## src/rtl/lockstep_diverge_monitor.sv

```systemverilog
// Two-copy lockstep monitor: sequences core reset, then compares masked observation
// channels from copies A and B inside a fixed cycle window and records the first divergence.
module lockstep_diverge_monitor #(
  parameter int unsigned NUM_CH       = 8,
  parameter int unsigned CH_W         = 32,
  parameter int unsigned CNT_W        = 8,
  parameter int unsigned RESET_CYCLES = 2,
  parameter int unsigned INIT_CYCLE   = 2,
  parameter int unsigned CHECK_START  = 3,
  parameter int unsigned CHECK_END    = 14,
  localparam int unsigned CH_IDX_W    = (NUM_CH > 1) ? $clog2(NUM_CH) : 1
) (
  input  logic                     clk,
  input  logic                     reset,
  input  logic                     clear,
  input  logic [NUM_CH-1:0]        ch_mask,
  input  logic [NUM_CH-1:0]        valid_a,
  input  logic [NUM_CH-1:0]        valid_b,
  input  logic [NUM_CH*CH_W-1:0]   data_a,
  input  logic [NUM_CH*CH_W-1:0]   data_b,
  output logic                     core_reset,
  output logic                     init_eq,
  output logic                     checking,
  output logic                     diverge,
  output logic [NUM_CH-1:0]        diverge_ch,
  output logic [CNT_W-1:0]         first_cyc,
  output logic [CH_IDX_W-1:0]      first_ch,
  output logic                     done
);

  typedef enum logic [1:0] {
    ST_SEQ  = 2'd0,
    ST_RUN  = 2'd1,
    ST_DONE = 2'd2
  } state_e;

  state_e              state_q, state_d;
  logic [CNT_W-1:0]    cyc_q, cyc_d;
  logic [NUM_CH-1:0]   div_q, div_d;
  logic [CNT_W-1:0]    first_cyc_q, first_cyc_d;
  logic [CH_IDX_W-1:0] first_ch_q, first_ch_d;

  logic [NUM_CH-1:0]   mis;
  logic [CH_IDX_W-1:0] low_idx;
  logic                in_window;

  // Per-channel mismatch; data only matters when both copies are valid.
  always_comb begin
    mis = '0;
    for (int i = 0; i < NUM_CH; i++) begin
      mis[i] = ch_mask[i] & ((valid_a[i] ^ valid_b[i]) |
               (valid_a[i] & valid_b[i] &
                (data_a[i*CH_W +: CH_W] != data_b[i*CH_W +: CH_W])));
    end
  end

  // Lowest mismatching index wins; scan downward so the last hit is the lowest.
  always_comb begin
    low_idx = '0;
    for (int i = NUM_CH - 1; i >= 0; i--) begin
      if (mis[i]) low_idx = CH_IDX_W'(i);
    end
  end

  assign in_window = (state_q == ST_RUN) &&
                     (cyc_q >= CNT_W'(CHECK_START)) && (cyc_q <= CNT_W'(CHECK_END));

  always_ff @(posedge clk or negedge reset) begin
    if (!reset) begin
      state_q     <= ST_SEQ;
      cyc_q       <= '0;
      div_q       <= '0;
      first_cyc_q <= '0;
      first_ch_q  <= '0;
    end else begin
      state_q     <= state_d;
      cyc_q       <= cyc_d;
      div_q       <= div_d;
      first_cyc_q <= first_cyc_d;
      first_ch_q  <= first_ch_d;
    end
  end

  always_comb begin
    state_d     = state_q;
    cyc_d       = (cyc_q == '1) ? cyc_q : cyc_q + CNT_W'(1);
    div_d       = div_q;
    first_cyc_d = first_cyc_q;
    first_ch_d  = first_ch_q;

    case (state_q)
      ST_SEQ:  if (cyc_q == CNT_W'(RESET_CYCLES - 1)) state_d = ST_RUN;
      ST_RUN:  if (cyc_q == CNT_W'(CHECK_END)) state_d = ST_DONE;
      ST_DONE: state_d = ST_DONE;
      default: state_d = ST_SEQ;
    endcase

    if (in_window && (|mis)) begin
      div_d = div_q | mis;
      if (!(|div_q)) begin
        first_cyc_d = cyc_q;
        first_ch_d  = low_idx;
      end
    end

    // Re-arm overrides everything, including a mismatch seen this cycle.
    if (clear) begin
      state_d     = ST_SEQ;
      cyc_d       = '0;
      div_d       = '0;
      first_cyc_d = '0;
      first_ch_d  = '0;
    end
  end

  assign core_reset = (state_q == ST_SEQ);
  assign init_eq    = (cyc_q == CNT_W'(INIT_CYCLE)) && (state_q != ST_DONE);
  assign checking   = in_window;
  assign diverge    = |div_q;
  assign diverge_ch = div_q;
  assign first_cyc  = first_cyc_q;
  assign first_ch   = first_ch_q;
  assign done       = (state_q == ST_DONE);

endmodule

```

## config.mk

```make
export PLATFORM = ihp-sg13g2
export DESIGN_NAME = lockstep_diverge_monitor
export DESIGN_NICKNAME = d
export VERILOG_FILES = /design/src/rtl/lockstep_diverge_monitor.sv
export SDC_FILE = /design/constraint.sdc
export NUM_CORES = 1
export LEC_CHECK = 0
export BUFFER_PORTS_ARGS = -buffer_cell sg13g2_buf_2
export CORE_MARGIN = 17
export CORE_UTILIZATION = 29
export CTS_CLUSTER_DIAMETER = 30
export CTS_CLUSTER_SIZE = 7
export DETAILED_ROUTE_END_ITERATION = 6
export GPL_TIMING_DRIVEN = 0
export PLACE_DENSITY_LB_ADDON = 0.1
export REMOVE_ABC_BUFFERS = 1
export SLEW_MARGIN = 20
export SYNTH_ARGS = -nofsm -noshare
export SYNTH_HDL_FRONTEND = slang
export SYNTH_SLANG_ARGS = --single-unit
```

## constraint.sdc

```tcl
create_clock -name clk -period 2.3 [get_ports clk]
set_input_delay 0.69 -clock clk [delete_from_list [all_inputs] [get_ports clk]]
set_output_delay 0.69 -clock clk [all_outputs]
set_load 0.05 [all_outputs]
```

==> results.ini, run 1 <==
[status]
status=finished clean

[cts]
clk_path_buf_depth=2
path_clk_slew_ns=0.02
cts-root-buf=buf_8
clock_sinks=29
numCtsBuffers=9
cts_resized=0
cts-htree-levels=3
post-cts-setup-buffer-count=0
cts.hold.buffers_added=0
insertion_delay_ns=0.17
cts_tree=done

[placement]
place.gp.congestion=0.7105
io_buffers=562
dpl-instance-area_um2=12680
post-place-cells=1111
hpwl_mm=34.16

[drt]
metal4_length_um=765
drt_wl_total_mm=36.55
metal3_length_mm=17.23
route.detailed.drc=0
viasPerCell=5.050
vias=5702
dr.pass1.iters=4
antenna_left=0
routedWlPerCell_um=32.37
drt_iter0_markers=287
wl_metal2_mm=18.54

[timing]
fmax_mhz=467.7
worstMarginPinSlew_ns=0.2647
period_share=0.9297
drv_fanout=0
finalSetupViolations=0
drv_slew=0
relSlewSlack=0.8944
finalSetupTns_ns=0
period_needed_ns=2.138
skew_ns=0.003103
hold_viol_final=0
grt_setup_unrepaired=false

[floorplan]
coreArea_um2=25530
die_w_um=195.4
num_rows=42
tap_cells=0
start_util=0.2957
die_h_um=195.4
pin_count=563
die_area_um2=38160

[pwr]
p_per_area_nw_per_um2=143.3
ir_drop_mv=3.681
p_leak_nw=855.2

[setup_path]
path_max_fanout=8
crit_arrival_ns=2.19
critPathSlowestCell=nand4_1
critPathLaunchType=input port
cp.required_ns=2.35
critPathTopFamily=simple AND/OR/NAND/NOR gates
endpoint_kind=flip-flop
path_class=in2reg
max_stage_delay_ns=0.23
cp_cell_sequence=buf_2, xor2_1, nor4_1, nand4_1, or3_1, a22oi_1, nand4_1, nand2_2, mux2_1
cp_common_cell=nand4_1
critPathBufInv=1

[global_route]
grt_first_pass_wirelength_mm=49.76
first_global_vias=6208
antenna_found_initial=0
grt_max_degree=9
grt_use_total=0.1217
grt_overflow_total=0

[cells_and_area]
n_fill_cell=1626
nets=1667
design_area_um2=12980
diodes=0
final_common_cell=buf_2
area_growth_pct=71.91
drive_above_1_share=0.5137
multi_input_area_um2=6018
fin_cells=1129
layout_common_cells=563 x buf_2, 193 x xnor2_1, 60 x nand4_1, 48 x xor2_1, 36 x nand2b_1
regArea_um2=1421

[synth]
ys_seq_elements=29
yosysSeqAreaShare=0.1882
yosysUniqueCellTypes=27
syn_inst=545
synth.avg_cell_area_um2=13.85
syn-cell-area_um2=7550
yosys_warnings=1

[job]
drv_cap=0

[worst_hold_path]
min_path_type=reg2reg

kinds of logic (layout without fill, tap and decap cells):
family / count (synthesis) / in the layout / synth area share
DFF: 29 / 29 / 0.1882
buffers and inverters: 18 / 602 / 0.01466
and+or+nand+nor: 215 / 215 / 0.2757
xor gates and xnor gates: 241 / 241 / 0.4634
muxes: 5 / 5 / 0.01202
AOI/OAI and AO/OA: 37 / 37 / 0.04612
metal layers:
metal	vias up	share of wire	global-route usage
Metal5	-	0.00014	0
Metal4	2	0.021	0.001046
Metal3	88	0.47	0.2089
Metal2	2547	0.51	0.2853
Metal1	3065	-	-
flip-flops by register name (all words and copies together) (netlist names):
| signal | cells |
|---|---|
| first_ch | 3 |
| diverge_ch | 8 |
| state_q | 2 |
| cyc_q | 8 |
| first_cyc | 8 |
where the power goes:
group / switching, mW / total (mW) / internal [mW]
logic: 0.281 / 0.709 / 0.427
registers: 0.00808 / 0.714 / 0.705
clock network: 0.147 / 0.438 / 0.290
total: 0.437 / 1.86 / 1.42
synth_stat cells (all sizes together):
master / n / share of area
nor3: 11 / 0.014
and3: 1 / 0.0017
xor2: 48 / 0.092
buf: 6 / 0.0060
nand3b: 1 / 0.0017
and2: 13 / 0.016
a21oi: 19 / 0.023
nand4: 60 / 0.087
nor2: 23 / 0.022
nor2b: 9 / 0.011
xnor2: 193 / 0.37
a22oi: 5 / 0.0072
dfrbpq: 29 / 0.19
and4: 1 / 0.0019
mux2: 5 / 0.012
a21o: 1 / 0.0017
nand2: 16 / 0.016
nor4: 24 / 0.037
o21ai: 12 / 0.014
or3: 1 / 0.0017
nand3: 19 / 0.023
nand2b: 36 / 0.043
inv: 12 / 0.0087
stage by stage:
stage / power [mW] / utilization / setup slack [ns] / hold slack (ns)
after floorplan: 1.014 / - / 0.3160 / 0.2569
after global placement: 1.409 / 0.4937 / -0.1341 / 0.2640
after detailed placement: 1.424 / 0.4965 / -0.1108 / 0.2664
after CTS: 1.868 / 0.5055 / 0.06252 / 0.2731
after global routing: 1.949 / 0.5084 / 0.0007063 / 0.2880
final: 1.860 / 0.5084 / 0.1618 / 0.2696
area by class of cell:
class                      count  share of cell area
multi-input combinational    498              0.4637
timing repair buffer         578              0.4042
sequential                    29              0.1095
clock buffer                   9             0.01636
inverter                      12            0.005033
clock inverter                 3            0.001258
path summary, 6_finish.rpt:
kind,slack (ns),from,end,depth (start not counted)
max,0.16,data_a[76],first_cyc[2],9
min,0.27,first_cyc[7],first_cyc[7],1
max reg2reg,0.68,cyc_q[6],first_cyc[2],7
min reg2reg,0.27,first_cyc[7],first_cyc[7],1
max in group asynchronous,1.16,reset,diverge_ch[4],3
min in group asynchronous,1.03,reset,cyc_q[7],3
(Power assumes the default switching activity.)
==> inputs of run 2 (changes only) <==
CORE_AREA = 17 17 174 177   (was not set)
CORE_MARGIN = not set   (was 17)
CORE_UTILIZATION = not set   (was 29)
DIE_AREA = 0 0 191 194   (was not set)
clock period = 2.1 ns   (was 2.3 ns; I/O delays follow)
==> results.ini, run 2 (synthesis results as in run 1) <==
[drt]
antenna_left=0  ; unchanged
routedWlPerCell_um=32.30  ; was 32.37 um
vias=5871  ; was 5702
drt_iter0_markers=242  ; was 287
route.detailed.drc=0  ; unchanged
drt_wl_total_mm=36.89  ; was 36.55 mm
dr.pass1.iters=4  ; unchanged
viasPerCell=5.141  ; was 5.050

[job]
drv_cap=0  ; unchanged

[setup_path]
cp.required_ns=2.15  ; was 2.35 ns
critPathLaunchType=input port  ; unchanged
path_class=in2reg  ; unchanged
crit_arrival_ns=2.14  ; was 2.19 ns
reg2reg_to=first_cyc[0]  ; was first_cyc[2]
path_max_fanout=8  ; unchanged
crit_start=data_a[67]  ; was data_a[76]
r2r_setup_slack_ns=0.43  ; was 0.68 ns
endpoint_kind=flip-flop  ; unchanged
reg2reg_depth=7  ; unchanged
cp-endpoint=first_cyc[0]  ; was first_cyc[2]
r2r-start=cyc_q[6]  ; unchanged

[timing]
finalSetupViolations=0  ; unchanged
whs_ns=0.2742  ; was 0.2696 ns
drv_slew=0  ; unchanged
period_share=0.9984
skew_ns=0.002121  ; was 0.003103 ns
worstMarginPinSlew_ns=0.3130  ; was 0.2647 ns
grt_setup_unrepaired=true  ; was false
period_needed_ns=2.097
setup_ws_ns=0.003364  ; was 0.1618 ns
fmax_mhz=477.0
relSlewSlack=0.8752  ; was 0.8944
drv_fanout=0  ; unchanged
hold_viol_final=0  ; unchanged

[status]
status=finished clean  ; unchanged

[cts]
numCtsBuffers=9  ; unchanged
clk_path_buf_depth=2  ; unchanged
insertion_delay_ns=0.17  ; about the same
path_clk_slew_ns=0.02  ; about the same
clock_sinks=29  ; unchanged
cts-htree-levels=3  ; unchanged
cts-root-buf=buf_8  ; unchanged
cts_tree=done  ; unchanged

[global_route]
grt_max_degree=9  ; unchanged
grt_overflow_total=0  ; unchanged
grt_first_pass_wirelength_mm=49.17  ; was 49.76 mm
first_global_vias=6283  ; was 6208
grt_use_total=0.1244  ; was 0.1217
antenna_found_initial=0  ; unchanged

[cells_and_area]
fin_cells=1142  ; was 1129
layout_common_cells=552 x buf_2, 193 x xnor2_1, 60 x nand4_1, 48 x xor2_1, 36 x nand2b_1  ; was 563 x buf_2, 193 x xnor2_1, 60 x nand4_1, 48 x xor2_1, 36 x nand2b_1
multi_input_area_um2=6142  ; was 6018 um2
diodes=0  ; unchanged
area_growth_pct=77.31  ; was 71.91%
regArea_um2=1421  ; unchanged
design_area_um2=13390  ; was 12980 um2
drive_above_1_share=0.5184  ; was 0.5137
n_fill_cell=1419  ; was 1626
nets=1680  ; was 1667
final_common_cell=buf_2  ; unchanged

[floorplan]
num_rows=41  ; was 42
start_util=0.3113  ; was 0.2957
tap_cells=0  ; unchanged
die_w_um=191  ; was 195.4 um
pin_count=563  ; unchanged
die_area_um2=37050  ; was 38160 um2
die_h_um=194  ; was 195.4 um
coreArea_um2=24250  ; was 25530 um2

[pwr]
ir_drop_mv=2.346  ; was 3.681 mV
switchingPower_mw=0.4904  ; was 0.4368 mW
power_frac_comb=0.392  ; was 0.381
p_clk_frac=0.231  ; was 0.235
switching_share=0.2367  ; was 0.2348
p_per_area_nw_per_um2=154.8  ; was 143.3 nW/um2
intPower_mw=1.581  ; was 1.423 mW
p_total_mw=2.072  ; was 1.860 mW
seq_power_share=0.377  ; was 0.384
p_leak_nw=777.0  ; was 855.2 nW

[worst_hold_path]
holdPathStages=1  ; unchanged
min_path_type=reg2reg  ; unchanged

[placement]
io_buffers=562  ; unchanged
place.gp.congestion=0.7156  ; was 0.7105
post-place-cells=1110  ; was 1111
hpwl_mm=33.93  ; was 34.16 mm
place_ws_ns=-0.2793  ; was -0.1108 ns
dpl-instance-area_um2=12670  ; was 12680 um2

## run 2: metrics by stage
stage	setup TNS [ns]	util
global route	-0.5251	0.5520
finish	0	0.5520
global placement	-2.001	0.5197
floorplan	0	-
CTS	0	0.5331
detailed placement	-2.051	0.5224
## run 2: worst max-delay path: stages
cell	delay, ns
buf_2	0.06
xor2_1	0.10
nor4_2	0.18
nand4_1	0.19
or3_1	0.22
a22oi_1	0.16
nand4_1	0.24
nand2_2	0.17
mux2_1	0.19
## run 2: layout make-up
class                      count  share of cell area
multi-input combinational    498              0.4588
timing repair buffer         591              0.4131
sequential                    29              0.1061
clock buffer                   9             0.01586
inverter                      12            0.004879
clock inverter                 3            0.001220
## run 2: worst min path at each step
stage / to / from / slack, ns
detailed placement: first_cyc[5] / first_cyc[5] / 0.27
global route: first_cyc[5] / first_cyc[5] / 0.29
global placement: first_cyc[5] / first_cyc[5] / 0.26
CTS: first_cyc[5] / first_cyc[5] / 0.27
floorplan: state_q[0] / state_q[1] / 0.26
finish: first_cyc[6] / first_cyc[6] / 0.27
## run 2: routing by layer
metal / wire, um / share of wire / up-vias / global-route usage
Metal1: - / - / 3093 / -
Metal2: 18870 / 0.51 / 2686 / 0.2892
Metal3: 17270 / 0.47 / 92 / 0.2139
Metal4: 744 / 0.020 / 0 / 0.002934
Metal5: 0 / 0 / - / 0
## run 2: power groups by stage
| stage | Sequential, mW | Clock, mW | Combinational [mW] |
|---|---|---|---|
| floorplan | 0.807 | 0 | 0.304 |
| global placement | 0.787 | 0 | 0.753 |
| detailed placement | 0.788 | 0 | 0.771 |
| CTS | 0.782 | 0.490 | 0.773 |
| global route | 0.783 | 0.516 | 0.874 |
| finish | 0.782 | 0.479 | 0.812 |
## run 2: what timing repair did
item                                   CTS  global route
endpoints found under the hold margin    0             0
setup buffers                            3            17
gates resized for setup                  0            25
gates cloned                             0             0
pin swaps                                2            28
hold buffers                             0             0
setup endpoints to repair                8             9
==> inputs of run 3 (changes only) <==
clock period = 2.45 ns   (was 2.1 ns; I/O delays follow)
==> results.ini, run 3 (synthesis results as in run 1) <==
[status]
status=finished clean  ; unchanged

[cells_and_area]
diodes=0  ; unchanged
drive_above_1_share=0.5125  ; was 0.5184
design_area_um2=12920  ; was 13390 um2
area_growth_pct=71.11  ; was 77.31%
nets=1662  ; was 1680
layout_common_cells=562 x buf_2, 193 x xnor2_1, 60 x nand4_1, 48 x xor2_1, 36 x nand2b_1  ; was 552 x buf_2, 193 x xnor2_1, 60 x nand4_1, 48 x xor2_1, 36 x nand2b_1
final_common_cell=buf_2  ; unchanged
fin_util=0.5327  ; was 0.5520

[drt]
viasPerCell=5.095  ; was 5.141
route.detailed.drc=0  ; unchanged
drt_wl_total_mm=36.27  ; was 36.89 mm
routedWlPerCell_um=32.27  ; was 32.30 um
vias=5727  ; was 5871
drt_iter0_markers=274  ; was 242
dr.pass1.iters=6  ; was 4
antenna_left=0  ; unchanged

[pwr]
intPower_mw=1.335  ; was 1.581 mW
p_per_area_nw_per_um2=135.1  ; was 154.8 nW/um2
p_clk_frac=0.235  ; was 0.231
p_leak_nw=795.1  ; was 777.0 nW
p_total_mw=1.745  ; was 2.072 mW
seq_power_share=0.384  ; was 0.377
power_frac_comb=0.381  ; was 0.392
ir_drop_mv=1.874  ; was 2.346 mV
switching_share=0.2344  ; was 0.2367
switchingPower_mw=0.4092  ; was 0.4904 mW

[timing]
hold_viol_final=0  ; unchanged
grt_setup_unrepaired=false  ; was true
relSlewSlack=0.8752  ; unchanged
setup_ws_ns=0.2160  ; was 0.003364 ns
finalSetupViolations=0  ; unchanged
period_needed_ns=2.234
fmax_mhz=447.6
drv_fanout=0  ; unchanged
period_share=0.9118
drv_slew=0  ; unchanged
worstMarginPinSlew_ns=0.3130  ; unchanged
skew_ns=0.002260  ; was 0.002121 ns
finalSetupTns_ns=0  ; unchanged

[global_route]
antenna_found_initial=0  ; unchanged
grt_use_total=0.1243  ; was 0.1244
grt_max_degree=9  ; unchanged
grt_overflow_total=0  ; unchanged
grt_use_metal4=0.002934  ; unchanged
grt_first_pass_wirelength_mm=49.13  ; was 49.17 mm
grt_use_metal2=0.2888  ; was 0.2892
grt-busiest-layer=Metal2  ; unchanged
first_global_vias=6270  ; was 6283
use_metal3=0.2139  ; unchanged

[cts]
numCtsBuffers=9  ; unchanged
clk_path_buf_depth=2  ; unchanged
path_clk_slew_ns=0.02  ; about the same
cts-root-buf=buf_8  ; unchanged
clock_sinks=29  ; unchanged
cts_resized=0  ; unchanged
cts-htree-levels=3  ; unchanged
cts.hold.buffers_added=0  ; unchanged
cts_tree=done  ; unchanged
insertion_delay_ns=0.17  ; about the same

[floorplan]
die_area_um2=37050  ; unchanged
pin_count=563  ; unchanged
num_rows=41  ; unchanged
start_util=0.3113  ; unchanged
coreArea_um2=24250  ; unchanged
tap_cells=0  ; unchanged
die_h_um=194  ; unchanged
die_w_um=191  ; unchanged

[setup_path]
cp.required_ns=2.50  ; was 2.15 ns
max_stage_delay_ns=0.27  ; was 0.24 ns
path_class=in2reg  ; unchanged
path_max_fanout=8  ; unchanged
critPathLaunchType=input port  ; unchanged
endpoint_kind=flip-flop  ; unchanged
cp_common_cell=nand4_1  ; unchanged
critPathSlowestCell=nor4_1  ; was nand4_1
crit_arrival_ns=2.28  ; was 2.14 ns
cp_cell_sequence=buf_2, and2_1, nand4_1, nor4_1, nand4_1, a22oi_1, nand4_1, nand2_2, mux2_1  ; was buf_2, xor2_1, nor4_2, nand4_1, or3_1, a22oi_1, nand4_1, nand2_2, mux2_1

[placement]
io_buffers=562  ; unchanged
place_ws_ns=-0.03432  ; was -0.2793 ns
place.gp.congestion=0.7156  ; unchanged
dpl-instance-area_um2=12670  ; unchanged
hpwl_mm=33.93  ; unchanged

[job]
drv_cap=0  ; unchanged

[worst_hold_path]
min_path_type=reg2reg  ; unchanged

run 3: final timing paths:
kind,slack [ns],depth (start not counted),end,start
hold reg to reg,0.27,1,first_cyc[6],first_cyc[6]
setup reg to reg,0.78,7,first_cyc[0],cyc_q[6]
hold / removal,0.27,1,first_cyc[6],first_cyc[6]
setup / recovery,0.22,9,first_cyc[0],valid_b[0]
max in group asynchronous,1.31,3,first_cyc[4],reset
min in group asynchronous,1.05,3,first_cyc[7],reset
run 3: power by group through the flow:
stage	Clock, mW	Combinational [mW]	Sequential (mW)
2_1_floorplan	0	0.260	0.692
3_3_place_gp	0	0.646	0.675
3_5_place_dp	0	0.661	0.675
4_1_cts	0.420	0.663	0.670
5_1_grt	0.443	0.719	0.671
6_report	0.410	0.666	0.670
run 3: what timing repair did:
item,4_1_cts,5_1_grt
setup endpoints to repair,0,4
endpoints found under the hold margin,0,0
setup buffers,0,2
run 3: cell type report:
| cell class | instances | area [um2] |
|---|---|---|
| Fill cell | 1455 | 11330 |
| Clock buffer | 9 | 212.3 |
| Sequential cell | 29 | 1421 |
| Clock inverter | 3 | 16.33 |
| Inverter | 12 | 65.32 |
| Timing Repair Buffer | 573 | 5186 |
| Multi-Input combinational cell | 498 | 6018 |
run 3: layer usage:
metal | wire length, um | up-vias | share of wire
Metal5 | 24 | - | 0.00066
Metal4 | 689 | 2 | 0.019
Metal3 | 17170 | 78 | 0.47
Metal2 | 18390 | 2592 | 0.51
Metal1 | - | 3055 | -
run 3: worst max-delay path, delay by kind of cell:
| kind | cells | cell delay [ns] |
|---|---|---|
| simple gates | 6 | 1.11 |
| buf+inv | 1 | 0.06 |
| mux | 1 | 0.19 |
| compound gates | 1 | 0.18 |
run 3: stage by stage:
step | std cells | hold WS [ns]
final | 1124 | 0.2744
after global routing | 1124 | 0.2864
after CTS | 1122 | 0.2744
after detailed placement | 1110 | 0.2670
after global placement | 1101 | 0.2637
after floorplan | 539 | 0.2569
